$ cat config.mk
export PLATFORM = asap7
export DESIGN_NAME = gray_counter
export DESIGN_NICKNAME = d
export VERILOG_FILES = /design/src/rtl/gray_pkg.sv /design/src/rtl/gray_counter_binary_to_gray.sv /design/src/rtl/gray_counter.sv
export SDC_FILE = /design/constraint.sdc
export NUM_CORES = 1
export LEC_CHECK = 0
export ABC_AREA = 0
export BUFFER_PORTS_ARGS = -buffer_cell BUFx3_ASAP7_75t_R
export CAP_MARGIN = 25
export CORE_MARGIN = 0.5
export CORE_UTILIZATION = 40
export CORNER = TC
export DETAILED_ROUTE_END_ITERATION = 12
export PLACE_DENSITY = 0.66
export SLEW_MARGIN = 20
export SYNTH_ARGS = -nofsm -noshare
export SYNTH_HDL_FRONTEND = slang
export SYNTH_SLANG_ARGS = --single-unit
$ cat constraint.sdc
# times in ps, capacitances in fF
create_clock -name clk -period 300 [get_ports clk]
set_input_delay 30 -clock clk [delete_from_list [all_inputs] [get_ports clk]]
set_output_delay 30 -clock clk [all_outputs]
set_load 10 [all_outputs]
$ cat src/rtl/gray_pkg.sv
// Shared types and helpers for the Gray counter: direction encoding and Gray/popcount functions.
// Functions operate on MAX_WIDTH bits; callers zero-extend and truncate to their own width.
package gray_pkg;

  localparam int DEFAULT_WIDTH = 4;
  localparam int MAX_WIDTH     = 16;

  typedef enum logic {
    DIR_DOWN = 1'b0,
    DIR_UP   = 1'b1
  } dir_e;

  function automatic logic [MAX_WIDTH-1:0] bin2gray(input logic [MAX_WIDTH-1:0] b);
    return b ^ (b >> 1'b1);
  endfunction

  function automatic logic [4:0] popcount(input logic [MAX_WIDTH-1:0] v);
    logic [4:0] cnt;
    cnt = 5'd0;
    for (int i = 0; i < MAX_WIDTH; i++) begin
      cnt = cnt + {4'd0, v[i]};
    end
    return cnt;
  endfunction

endpackage

$ cat src/rtl/gray_counter_binary_to_gray.sv
// Combinational binary-to-reflected-Gray conversion, parameterised to WIDTH.
module binary_to_gray #(
  parameter int WIDTH = 4
) (
  input  logic [WIDTH-1:0] binary_in,
  output logic [WIDTH-1:0] gray_out
);

  assign gray_out = binary_in ^ (binary_in >> 1'b1);

endmodule

$ cat src/rtl/gray_counter.sv
// Up/down binary counter with registered binary and Gray views, wrap pulse and optional
// Gray-adjacency checker (build with GRAY_CHECK_EN to enable gray_err).
module gray_counter
  import gray_pkg::*;
#(
  parameter int WIDTH     = DEFAULT_WIDTH,
  parameter int RESET_VAL = 0
) (
  input  logic             clk,
  input  logic             rst,
  input  logic             en,
  input  logic             dir,
  input  logic             load,
  input  logic [WIDTH-1:0] load_val,
  output logic [WIDTH-1:0] bin_out,
  output logic [WIDTH-1:0] gray_out,
  output logic             wrap,
  output logic             gray_err
);

  localparam logic [WIDTH-1:0] RESET_BIN  = RESET_VAL[WIDTH-1:0];
  localparam logic [WIDTH-1:0] RESET_GRAY = WIDTH'(bin2gray(MAX_WIDTH'(RESET_BIN)));
  localparam logic [WIDTH-1:0] ALL_ONES   = {WIDTH{1'b1}};
  localparam logic [WIDTH-1:0] ONE        = WIDTH'(1);

  logic [WIDTH-1:0] bin_q, bin_d;
  logic [WIDTH-1:0] gray_q, gray_d;
  logic             wrap_q, wrap_d;
  logic             step_s;

  assign step_s = en & ~load;

  // Next-state: load beats enable; wrap only flags a counting rollover.
  always_comb begin
    bin_d  = bin_q;
    wrap_d = 1'b0;
    if (load) begin
      bin_d = load_val;
    end else if (en) begin
      case (dir_e'(dir))
        DIR_UP: begin
          bin_d  = bin_q + ONE;
          wrap_d = (bin_q == ALL_ONES);
        end
        DIR_DOWN: begin
          bin_d  = bin_q - ONE;
          wrap_d = (bin_q == '0);
        end
        default: begin
          bin_d  = bin_q;
          wrap_d = 1'b0;
        end
      endcase
    end else begin
      bin_d  = bin_q;
      wrap_d = 1'b0;
    end
  end

  binary_to_gray #(.WIDTH(WIDTH)) u_bin2gray (
    .binary_in (bin_d),
    .gray_out  (gray_d)
  );

  // Count, Gray view and wrap pulse all register on the same edge.
  always_ff @(posedge clk or posedge rst) begin
    if (rst) begin
      bin_q  <= RESET_BIN;
      gray_q <= RESET_GRAY;
      wrap_q <= 1'b0;
    end else begin
      bin_q  <= bin_d;
      gray_q <= gray_d;
      wrap_q <= wrap_d;
    end
  end

  assign bin_out  = bin_q;
  assign gray_out = gray_q;
  assign wrap     = wrap_q;

`ifdef GRAY_CHECK_EN
  logic err_q, err_d;

  // Sticky flag: a counting step must flip exactly one Gray bit versus the previous output.
  always_comb begin
    err_d = err_q;
    if (step_s && (popcount(MAX_WIDTH'(gray_d ^ gray_q)) != 5'd1)) begin
      err_d = 1'b1;
    end else begin
      err_d = err_q;
    end
  end

  // Error register, cleared only by reset.
  always_ff @(posedge clk or posedge rst) begin
    if (rst) begin
      err_q <= 1'b0;
    end else begin
      err_q <= err_d;
    end
  end

  assign gray_err = err_q;
`else
  logic unused_step_s;
  assign unused_step_s = step_s;
  assign gray_err      = 1'b0;
`endif

endmodule

==> results, run 1 <==
- The total count of hold-check failures in the final report is 0.
- The placer congestion estimate is 0.4816.
- The filler cells instantiated in the layout total 110.
- The worst-case clock skew is 1.777 ps.
- Timing analysis after detailed placement gives a worst setup slack of 23.08 ps.
- The count of pins on the block boundary is 19.
- The biggest area contributor in the post-synthesis netlist is DFFASRHQNx1_ASAP7_75t_R.
- After the last flow step, the layout net total stands at 87.
- The register bit total from synthesis is 8.
- Post-CTS repair changed the size of 0 cells.
- After synthesis, the cell types taking the most area are DFFASRHQNx1_ASAP7_75t_R 42%, XNOR2x1_ASAP7_75t_R 7.2%, INVx1_ASAP7_75t_R 4.2%, AND2x2_ASAP7_75t_R 3.6%, AO21x1_ASAP7_75t_R 3.6%.
- The HPWL after detailed placement is 85.80 microns.
- Traced cell by cell, the critical path runs through INVx2 -> FAx1 -> XOR2x2 -> AND2x2 -> XNOR2x1 -> OA21x2 -> XNOR2x1.
- The proportion of netlist area held by the largest area contributor is 41.85%.
- Once detail routing completed, the nets flagged for antenna violations numbered 0.
- The count of distinct cell types in the synthesized netlist is 25.
- The clock passes through at most 2 buffers.
- The type of the setup path with the least slack is reg -> reg.
- The number of slew-limit violations in the final report came to 0.
- The delay of the slowest critical-path stage is 71 ps.
- At the pin with the least slew margin, the transition time is 65.74 ps.
- The sum of overflow across all layers after global routing is 0.
- The repair_antennas step left the layout with diodes totalling 0.
- Setup repair after global routing left no endpoint under its margin.
- The final count of negative-setup-slack endpoints is 0.
- After the first detailed-routing iteration, the DRC count stood at 0.
- The total detailed-routing wirelength is 100 microns.
- The number of hold buffers added after CTS was 0.
- The flow ran to the end, and the final reports show no timing, DRC or antenna violations.
- The via-per-instance ratio is 4.467.
- The number of detailed-routing iterations run before antenna repair is 1.
- Headroom to the max-slew limit came out at 79.46%.
- From synthesis to final layout, the design area changed by 35.82%.
- The master of the slowest instance on the critical path is DFFASRHQNx1_ASAP7_75t_R.
- The cell area that synthesis handed to floorplanning was 7.246 sq um.
- The number of remaining DRC errors is 0.
- The synthesis warning total is 1.
- The placement row count is 15.
- The most frequent cell on the critical path is XNOR2x1_ASAP7_75t_R.
- After clock tree synthesis, the clock-pin slew on the worst setup and hold paths is 15 ps.
- The highest net fanout along the worst path is 3.
- The first global-routing pass estimated 179 microns of wire.
- The via count of the first global-routing pass was 474.
- Summing over every cut layer, the via total after detailed routing is 469.
- The min-delay analysis places its worst path in the category in -> async.
- Data on the critical path is required at its endpoint by 318 ps.
- The CTS tree is built.
- The sequential share of the synthesized area is 41.85%.
- Among cell families on the critical path, the largest total delay comes from XOR/XNOR gates.
- Clock latency on the worst-skew pair, taken at its later pin, is 37 ps.
- The core outline area is 17.06 sq um.
- For this configuration, the core starts out at a cell density of 42.48%.
- The post-detailed-route wirelength per cell is 0.9524 microns.
- The root buffer cell chosen for the clock tree is BUFx2_ASAP7_75t_R.
- Setup slack on the critical path of the routed design comes to 26.63 ps.
- The startpoint class of the critical path is a flip-flop.
- The number of levels in the clock H-tree is 1.
- The final-layout worst hold slack is 2.914 ps.
- Clock tree synthesis inserted a total of 3 buffers.
- In the final layout, the share of cells above drive strength 1 is 48.00%.
- The worst-case IR drop observed on VDD is 3346 uV.
- The number of I/O port buffers is 17.
- The area of the die is 27.63 sq um.
- The final critical-path required period is 273.4 ps.
- The x dimension of the die is 5.256 microns.
- The die span in y is 5.256 microns.
- Data arrives at the worst endpoint at 292 ps.
- The largest net degree at the start of global routing is 9.
- Synthesis produced a netlist whose cell count is 51.
- The count of buffering cells on the critical path with inverters included is 1.
- The number of max-cap violations is 0.
- The sink count of the clock tree is 8.
- The number of buffers inserted to repair setup after CTS is 0.
- The fmax is 3658 MHz.
- Of the available clock period, the critical path in the final layout requires 91.12%.
- The reg-to-reg setup timing slack is 27 ps.
- The power density of the placed cells is 12600 nW/um^2.
- The final-layout setup total negative slack is 0 ps.
- For this run, the total global-route usage over all layers was measured as 5.265%.
- Each instance of the synthesized netlist takes up on average 0.1421 sq um.
- The kind of capture point of the worst setup path is a flip-flop.
- The analysis attributes to cell leakage a power of 0.006528 uW.
cell usage in the layout, fill, tap and decap left out, types with 2 or more instances in the layout:
cell / Yosys / routed
BUFx3_ASAP7_75t_R: 0 / 17
DFFASRHQNx1_ASAP7_75t_R: 8 / 8
TIEHIx1_ASAP7_75t_R: 1 / 8
INVx1_ASAP7_75t_R: 7 / 7
INVx2_ASAP7_75t_R: 3 / 3
AND2x2_ASAP7_75t_R: 3 / 3
XNOR2x1_ASAP7_75t_R: 3 / 3
AO21x1_ASAP7_75t_R: 3 / 3
BUFx2_ASAP7_75t_R: 2 / 3
NAND2x1_ASAP7_75t_R: 2 / 2
OA21x2_ASAP7_75t_R: 2 / 2
AND4x2_ASAP7_75t_R: 2 / 2
AND3x1_ASAP7_75t_R: 2 / 2
final timing paths:
path / start / cells after the start / to
max: bin_out[0]$_DFF_PP0_ / 7 / gray_out[2]$_DFF_PP0_
min: rst / 2 / gray_out[2]$_DFF_PP0_
max reg2reg: bin_out[0]$_DFF_PP0_ / 7 / gray_out[2]$_DFF_PP0_
min reg2reg: bin_out[3]$_DFF_PP0_ / 3 / wrap$_DFF_PP0_
max in group asynchronous: rst / 2 / bin_out[0]$_DFF_PP0_
min in group clk: en / 2 / wrap$_DFF_PP0_
cells in the mapped netlist:
master	n
INVx1_ASAP7_75t_R	7
TIEHIx1_ASAP7_75t_R	1
NAND2x1_ASAP7_75t_R	2
OR3x1_ASAP7_75t_R	1
AND3x4_ASAP7_75t_R	1
TIELOx1_ASAP7_75t_R	1
AND4x2_ASAP7_75t_R	2
XNOR2x1_ASAP7_75t_R	3
DFFASRHQNx1_ASAP7_75t_R	8
OA211x2_ASAP7_75t_R	1
INVx2_ASAP7_75t_R	3
FAx1_ASAP7_75t_R	1
OR4x1_ASAP7_75t_R	1
OA21x2_ASAP7_75t_R	2
AND3x1_ASAP7_75t_R	2
AO21x1_ASAP7_75t_R	3
INVx3_ASAP7_75t_R	1
BUFx2_ASAP7_75t_R	2
XOR2x2_ASAP7_75t_R	1
XNOR2x2_ASAP7_75t_R	1
AND2x2_ASAP7_75t_R	3
BUFx6f_ASAP7_75t_R	1
INVx6_ASAP7_75t_R	1
OAI21x1_ASAP7_75t_R	1
XOR2x1_ASAP7_75t_R	1
cell type report:
type / instances / area [sq um] / area share (%)
tie cells: 9 / 0.3937 / 4.000
repair buffers: 17 / 1.487 / 15.11
inverters: 12 / 0.6707 / 6.815
well taps: 30 / 0.8748 / 8.889
multi-input cells: 26 / 3.164 / 32.15
clock buffers: 3 / 0.2187 / 2.222
flip-flops and latches: 8 / 3.033 / 30.81
sequential cells by signal, summed over array words and instances, names as in the netlist:
signal / count
gray_out: 3
bin_out: 4
wrap: 1
metal layers:
layer	wire length, microns	global-route usage (%)	up-vias
M6	0	0	0
M1	-	-	184
M2	36	11.70	246
M7	0	0	-
M4	7	3.555	14
M3	47	8.799	25
M5	7	2.400	0
worst register-to-register path, delay by kind of cell, from the launching register on:
kind / cells / stage delay [ps]
compound gates: 1 / 30
xor+xnor: 3 / 85
fa+ha+maj: 1 / 24
buf+inv: 1 / 22
flops: 1 / 71
simple gates: 1 / 22
per-stage QoR:
stage          cell area, sq um  utilization [%]  std cells  total power (uW)
3_3_place_gp              9.623            56.41        102             104.6
2_1_floorplan             7.552                -         58             91.48
4_1_cts                   9.842            57.69        105             124.9
6_report                  9.842            57.69        105             124.0
3_5_place_dp              9.623            56.41        102             104.8
5_1_grt                   9.842            57.69        105             127.6
logic make-up (layout without fill, tap and decap cells):
group	Yosys count	count (layout)	synth area share, %
simple gates	12	12	17.10
buf+inv	15	32	13.28
flops	8	8	41.85
xor+xnor	6	6	14.08
compound gates	7	7	9.658
other cells	2	9	1.207
fa+ha+maj	1	1	2.817
power breakdown:
part,internal [uW],switching [uW],total [uW],leakage (uW)
clock network,10.2,9.94,20.1,0.000205
logic,23.7,42.3,66.0,0.00493
registers,34.2,3.62,37.9,0.00139
total,68.1,55.9,124,0.00653
(Power assumes the default switching activity.)
==> inputs of run 2 (changes only) <==
--- a/config.mk
+++ b/config.mk
@@ -8,7 +8,6 @@
 export ABC_AREA = 0
 export BUFFER_PORTS_ARGS = -buffer_cell BUFx3_ASAP7_75t_R
 export CAP_MARGIN = 25
-export CORE_MARGIN = 0.5
 export CORE_UTILIZATION = 40
 export CORNER = TC
 export DETAILED_ROUTE_END_ITERATION = 12
==> run 2 against run 1 <==
  * Cell count unchanged
  * Final area unchanged
  * Clock power about the same
  * Critical endpoint unchanged
==> results, run 2 (same netlist as run 1, synthesis figures left out) <==
- The flow ran to the end, and the final reports show no timing, DRC or antenna violations.
- The worst-case clock skew came to 1.799 ps (+0.02231 ps).
- The routed length on M2 came to 35 microns (-2.8%).
- The number of max-cap violations was 0 (unchanged).
- The HPWL after detailed placement is 102.7 microns (+20%).
- The number of nets in the layout is 87 (unchanged).
- The fmax is 3652 MHz (-0.17%).
- The maximum buffer depth of the clock tree is 2 (unchanged).
- The overall power after layout is 124.4 uW (+0.32%).
- The number of nets with antenna violations after routing is 0 (unchanged).
- The source of the worst register-to-register timing path is bin_out[0]$_DFF_PP0_.
- The fraction of final layout cells sized beyond drive strength 1 is 48.00% (unchanged).
- The total detailed-routing wirelength is 119 microns (+19%).
- The placer congestion estimate was 0.4696 (-2.5%).
- The power density of the placed cells is 12640 nW/um^2 (+0.32%).
- The initial standard-cell utilization of the core is 42.48% (unchanged).
- The clock latency reported for the late side of the worst-skew pair was 37 ps (about the same).
- The number of DRC markers after the initial detailed-route iteration is 1 (+1).
- STA classifies the critical path endpoint as a flip-flop.
- The final clock period utilization by the worst path is 91.28% (+0.16 points).
- The via-per-instance ratio was 4.676 (+4.7%).
- The post-detailed-route wirelength per cell was 1.133 microns (+19%).
- The first-pass GRT wire length was 192 microns (+7.3%).
- The final count of negative-setup-slack endpoints is 0 (unchanged).
- The total number of vias is 491 (+4.7%).
- The highest net fanout along the worst path is 3 (unchanged).
- The number of buffers inserted to repair setup after CTS is 0 (unchanged).
- STA classifies the critical path startpoint as a flip-flop.
- The global router's overall resource usage is 4.303% (-0.96 points).
- The most frequent cell on the critical path is XNOR2x1_ASAP7_75t_R.
- The sink count of the clock tree is 8 (unchanged).
- The area added between synthesis and finish is 35.82% (unchanged).
- The sum of overflow across all layers after global routing is 0 (unchanged).
- The fill cell total of the finished layout is 99 (-10%).
- The number of I/O port buffers came to 17 (unchanged).
- The largest net degree at the start of global routing is 9 (unchanged).
- The number of flip-flops under the largest register name is 4 (unchanged).
- TritonCTS built the clock tree.
- The total count of hold-check failures in the final report is 0 (unchanged).
- The cell sitting at the root of the clock tree is a BUFx2_ASAP7_75t_R.
- Setup repair after global routing left no endpoint under its margin.
- The number of slew-limit violations in the final report is 0 (unchanged).
- The placement row count is 15 (unchanged).
- In this run the worst setup path begins at bin_out[0]$_DFF_PP0_.
- The type of the setup path with the least slack is reg -> reg.
- The number of levels in the clock H-tree is 1 (unchanged).
- The area of the die is 39.14 sq um (+42%).
- The number of remaining DRC errors is 0 (unchanged).
- The library cell used most frequently in the layout, excluding fill and tap cells, is BUFx3_ASAP7_75t_R.
- The relative slew slack is 79.81% (+0.36 points).
- The data required time at the worst endpoint is 319 ps (about the same).
- The number of buffers inserted during clock tree synthesis came to 3 (unchanged).
- In the layout the commonest cells are 17 x BUFx3_ASAP7_75t_R, 8 x DFFASRHQNx1_ASAP7_75t_R, 8 x TIEHIx1_ASAP7_75t_R, 7 x INVx1_ASAP7_75t_R.
- The number of cells on the worst reg-to-reg path is 7 (unchanged).
- The storage element area is 3.033 sq um (unchanged).
- The detailed-routed wire length on M3 came to 58 microns (+23%).
- The core outline area is 17.06 sq um (unchanged).
- The path class of the lowest-slack min-delay path is in -> async.
- The clock-pin transition on the worst setup and hold timing paths came to 15 ps (about the same).
- The total M4 wirelength after detailed routing was 12 microns (+71%).
- The number of buffers inserted by hold repair at cts was 0 (unchanged).
- The via count of the first global-routing pass was 492 (+3.8%).
- The number of antenna repair diodes is 0 (unchanged).
- The count of pins on the block boundary is 19 (unchanged).
- The final-layout setup total negative slack is 0 ps (unchanged).
- The x dimension of the die is 6.256 microns (+19%).
- The post-cts repair resize count is 0 (unchanged).
- Walking the worst path, the cells encountered are INVx2 -> FAx1 -> XOR2x2 -> AND2x2 -> XNOR2x1 -> OA21x2 -> XNOR2x1.
- The multi-input logic area is 3.164 sq um (unchanged).
- The die span in y is 6.256 microns (+19%).
- The final core utilization is 57.69% (unchanged).
- The number of detailed-routing iterations run before antenna repair came to 2 (+1).
- The data arrival time of the critical path is 293 ps (about the same).
- The final critical-path required period is 273.8 ps (+0.4737 ps).
- The slew at the pin closest to its max-slew limit is 64.60 ps (-1.139 ps).
- The delay of the slowest critical-path stage was 72 ps (about the same).
- The final-layout worst hold slack is 2.403 ps (-0.5106 ps).
- The standby leakage power is 0.006528 uW (unchanged).
- The largest individual stage delay along the critical path comes from the cell DFFASRHQNx1_ASAP7_75t_R.
- The worst vdd rail ir drop came to 4136 uV (+24%).
run 2: layout make-up:
class	instances	share of cell area (%)
tap	30	8.889
timing repair buffer	17	15.11
tie	9	4.000
sequential	8	30.81
inverter	12	6.815
clock buffer	3	2.222
multi-input combinational	26	32.15
run 2: final timing paths:
check	endpoint	slack [ps]
min	gray_out[2]$_DFF_PP0_	2
max reg2reg	gray_out[2]$_DFF_PP0_	26
min reg2reg	wrap$_DFF_PP0_	96
max in group asynchronous	gray_out[0]$_DFF_PP0_	281
max	gray_out[2]$_DFF_PP0_	26
min in group clk	wrap$_DFF_PP0_	15
run 2: power breakdown:
| group | internal (uW) | switching, uW |
|---|---|---|
| clock network | 10.2 | 10.0 |
| registers | 34.2 | 3.76 |
| logic | 23.7 | 42.5 |
run 2: routing by layer:
layer / GRT usage (%) / share of wire, %
M2: 7.595 / 29
M3: 7.814 / 49
M4: 3.244 / 10
M5: 2.850 / 11
M6: 0 / 0
M7: 0 / 0
run 2: critical path, delay by kind of cell, from the launching register on:
family	cells	cell delay, ps
AND/OR/NAND/NOR	1	21
flip-flops	1	72
buffers and inverters	1	22
adder cells (fa/ha/maj)	1	24
XOR/XNOR	3	84
AO/OA/AOI/OAI	1	30
run 2: metrics by stage:
step / cells / setup slack (ps) / instance area [sq um]
floorplan: 58 / 3.905 / 7.552
global placement: 102 / 23.89 / 9.623
detailed placement: 102 / 22.91 / 9.623
CTS: 105 / 26.07 / 9.842
global route: 105 / 19.42 / 9.842
finish: 105 / 26.16 / 9.842
==> inputs of run 3 (changes only) <==
--- a/config.mk
+++ b/config.mk
@@ -5,7 +5,6 @@
 export SDC_FILE = /design/constraint.sdc
 export NUM_CORES = 1
 export LEC_CHECK = 0
-export ABC_AREA = 0
 export BUFFER_PORTS_ARGS = -buffer_cell BUFx3_ASAP7_75t_R
 export CAP_MARGIN = 25
 export CORE_UTILIZATION = 40
@@ -15,4 +14,6 @@
 export SLEW_MARGIN = 20
 export SYNTH_ARGS = -nofsm -noshare
 export SYNTH_HDL_FRONTEND = slang
+export SYNTH_HIERARCHICAL = 1
+export SYNTH_MINIMUM_KEEP_SIZE = 0
 export SYNTH_SLANG_ARGS = --single-unit
==> run 3 against run 2 <==
  * Register-to-register slack hardly changed
  * Non-clock buffer count unchanged
  * Worst hold slack got worse by 0.071 ps
  * Die area rose by 1.1%
  * Total power increased by 5.7%
  * Cell count is 2.9% higher
  * Clock power up 23%
  * Count of clock-buffer cells in the layout increased by 1
  * Critical path type unchanged
  * Highest routed layer unchanged
==> results, run 3 <==
- The post-detailed-route wirelength per cell is 1.037 microns (-8.5%).
- The worst-case clock skew is 2.260 ps (+0.4608 ps).
- The total detailed-routing wirelength was 112 microns (-5.9%).
- The most common flop cell mapped by yosys is DFFASRHQNx1_ASAP7_75t_R.
- The kind of capture point of the worst setup path is a flip-flop.
- The reg-to-reg setup timing slack is 25 ps (about the same).
- The number of remaining DRC errors is 0 (unchanged).
- The sequential share of the synthesized area is 46.34% (+4.5 points).
- The maximum buffer depth of the clock tree is 2 (unchanged).
- The master of the slowest instance on the critical path is DFFASRHQNx1_ASAP7_75t_R.
- The data required time at the worst endpoint came to 319 ps (about the same).
- The number of nets in the layout was 89 (+2.3%).
- The final clock period utilization by the worst path came to 91.76% (+0.48 points).
- The number of detailed-routing iterations run before antenna repair is 2 (unchanged).
- The placer congestion estimate is 0.4791 (+2.0%).
- The most frequent cell after synthesis is DFFASRHQNx1_ASAP7_75t_R.
- The number of I/O port buffers is 17 (unchanged).
- The most common library cell in the layout ignoring fill and taps is BUFx3_ASAP7_75t_R.
- The HPWL after detailed placement is 98.70 microns (-3.9%).
- The clock-pin transition on the worst setup and hold timing paths was 17 ps (+2 ps).
- The sink count of the clock tree is 9 (+1).
- The worst vdd rail ir drop came to 3908 uV (-5.5%).
- The register bit total from synthesis is 9 (+1).
- Traced cell by cell, the critical path runs through INVx2 -> FAx1 -> XOR2x1 -> AND2x2 -> XNOR2x1 -> AO21x1 -> XOR2x1.
- The final-layout setup total negative slack is 0 ps (unchanged).
- The fraction of final layout cells sized beyond drive strength 1 came to 48.72% (+0.72 points).
- The highest net fanout along the worst path is 3 (unchanged).
- The data arrival time of the critical path is 294 ps (+2 ps).
- The count of pins on the block boundary is 19 (unchanged).
- The source of the worst register-to-register timing path is bin_out[0]$_DFF_PP0_.
- The area of the die is 39.56 sq um (+1.1%).
- The number of levels in the clock H-tree came to 1 (unchanged).
- The via-per-instance ratio came to 4.481 (-4.2%).
- The number of antenna repair diodes came to 0 (unchanged).
- The number of slew-limit violations in the final report is 0 (unchanged).
- The final count of negative-setup-slack endpoints was 0 (unchanged).
- In this design, the critical path's most frequently occurring cell is XOR2x1_ASAP7_75t_R.
- The type of the setup path with the least slack is reg -> reg.
- The top cell types in the final layout, fill and taps aside, are 17 x BUFx3_ASAP7_75t_R, 9 x DFFASRHQNx1_ASAP7_75t_R, 9 x TIEHIx1_ASAP7_75t_R, 7 x INVx1_ASAP7_75t_R, 5 x AND2x2_ASAP7_75t_R.
- The core outline area is 17.06 sq um (unchanged).
- The largest net degree at the start of global routing is 10 (+1).
- The cell area after technology mapping is 7.363 sq um (+1.6%).
- The number of nets with antenna violations after routing came to 0 (unchanged).
- Clock tree synthesis selected as its root buffer the cell BUFx2_ASAP7_75t_R.
- The flow ran to the end, and the final reports show no timing, DRC or antenna violations.
- The synthesis warning total is 33 (+32).
- The number of cells on the worst reg-to-reg path is 7 (unchanged).
- The multi-input logic area is 3.091 sq um (-2.3%).
- The via count of the first global-routing pass is 456 (-7.3%).
- The average instance area after synthesis is 0.1444 sq um (+1.6%).
- The final core utilization is 59.91% (+2.2 points).
- The CTS tree is built.
- Setup repair after global routing left no endpoint under its margin.
- The number of DRC markers after the initial detailed-route iteration is 10 (+9).
- The clock latency reported for the late side of the worst-skew pair is 38 ps (about the same).
- The number of buffers inserted to repair setup after CTS came to 0 (unchanged).
- Sorting the synthesized cells by area gives the leading types as DFFASRHQNx1_ASAP7_75t_R 46%, XOR2x1_ASAP7_75t_R 9.5%, AND2x2_ASAP7_75t_R 5.9%, INVx1_ASAP7_75t_R 4.2%, AO21x1_ASAP7_75t_R 3.6%.
- The initial standard-cell utilization of the core is 43.16% (+0.69 points).
- The largest area contributor in the synthesized netlist is DFFASRHQNx1_ASAP7_75t_R.
- The destination of the worst register-to-register timing path is gray_out[2]$_DFF_PP0_.
- The synthesized netlist cell count is 51 (unchanged).
- The standby leakage power is 0.006723 uW (+3.0%).
- The delay of the slowest critical-path stage is 69 ps (-3 ps).
- The post-cts repair resize count is 0 (unchanged).
- The final-layout worst hold slack is 2.333 ps (-0.07087 ps).
- The fill cell total of the finished layout is 96 (-3.0%).
- The number of buffers inserted during clock tree synthesis is 3 (unchanged).
- The fmax is 3632 MHz (-0.53%).
- The kind of cell with the highest combined delay along the critical path is XOR/XNOR gates.
- The slew at the pin closest to its max-slew limit came to 72.21 ps (+7.605 ps).
- The storage element area came to 3.412 sq um (+13%).
- The number of buffers inserted by hold repair at cts came to 0 (unchanged).
- The number of max-cap violations is 0 (unchanged).
- The post-synthesis async set-or-reset flop share was 100.0% (unchanged).
- The total number of vias is 484 (-1.4%).
- The sum of overflow across all layers after global routing was 0 (unchanged).
- The count of distinct cell types in the synthesized netlist is 22 (-12%).
- The global router's overall resource usage was 3.777% (-0.53 points).
- The first-pass GRT wire length is 190 microns (-1.0%).
- The overall power after layout is 131.4 uW (+5.7%).
- The area added between synthesis and finish is 38.81%.
- Ranked by instance count, the synthesized netlist is headed by 9 x DFFASRHQNx1_ASAP7_75t_R, 7 x INVx1_ASAP7_75t_R, 5 x AND2x2_ASAP7_75t_R.
- The die span in y came to 6.290 microns (+0.54%).
- The x dimension of the die is 6.290 microns (+0.54%).
- The power density of the placed cells is 12860 nW/um^2 (+1.7%).
- The final critical-path required period is 275.3 ps (+1.453 ps).
- The proportion of netlist area held by the largest area contributor is 46.34% (+4.5 points).
- The placement row count is 15 (unchanged).
- The count of buffering cells on the critical path with inverters included is 1 (unchanged).
- The relative slew slack came to 77.43% (-2.4 points).
- The startpoint class of the critical path is a flip-flop.
- The total count of hold-check failures in the final report was 0 (unchanged).
- The path class of the lowest-slack min-delay path is in -> async.
run 3: how the worst max path moves through the flow:
stage,from,endpoint,depth (start not counted)
floorplan,bin_out[0]$_DFF_PP0_,gray_out[2]$_DFF_PP0_,7
global placement,bin_out[0]$_DFF_PP0_,gray_out[2]$_DFF_PP0_,7
detailed placement,bin_out[0]$_DFF_PP0_,gray_out[1]$_DFF_PP0_,7
CTS,bin_out[0]$_DFF_PP0_,gray_out[2]$_DFF_PP0_,7
global route,bin_out[0]$_DFF_PP0_,gray_out[2]$_DFF_PP0_,7
finish,bin_out[0]$_DFF_PP0_,gray_out[2]$_DFF_PP0_,7
run 3: cell type report:
type                            count  share of cell area (%)
Inverter                           12                   6.134
Tap cell                           30                   8.559
Multi-Input combinational cell     26                   30.24
Sequential cell                     9                   33.38
Clock buffer                        4                   2.853
Timing Repair Buffer               17                   14.55
Tie cell                           10                   4.280
run 3: power breakdown:
group	internal (uW)	leakage (uW)	switching, uW
sequential	38.4	0.00157	3.65
clock	13.5	0.000273	11.4
combinational	22.5	0.00488	42.0
run 3: stage by stage:
stage / std cells / setup WS, ps / area (sq um)
after global placement: 104 / 24.42 / 9.929
after floorplan: 59 / 6.115 / 7.713
final: 108 / 24.71 / 10.22
after detailed placement: 104 / 22.40 / 9.929
after global routing: 108 / 18.22 / 10.22
after CTS: 108 / 25.12 / 10.22
run 3: logic make-up (layout without fill, tap and decap cells):
kind of cell | after synthesis | count (layout) | synth area share, %
AOI/OAI and AO/OA | 7 | 7 | 9.703
xor gates and xnor gates | 6 | 6 | 14.06
adders and majority gates | 1 | 1 | 2.772
buffers and inverters | 14 | 33 | 10.50
DFF | 9 | 9 | 46.34
other | 2 | 10 | 1.188
and+or+nand+nor | 12 | 12 | 15.45
run 3: metal layers:
layer	wire, microns	vias to the layer above	global-route usage, %
M7	0	-	0
M2	42	252	7.526
M5	10	0	2.845
M3	52	33	6.724
M1	-	187	-
M4	6	12	1.649
M6	0	0	0
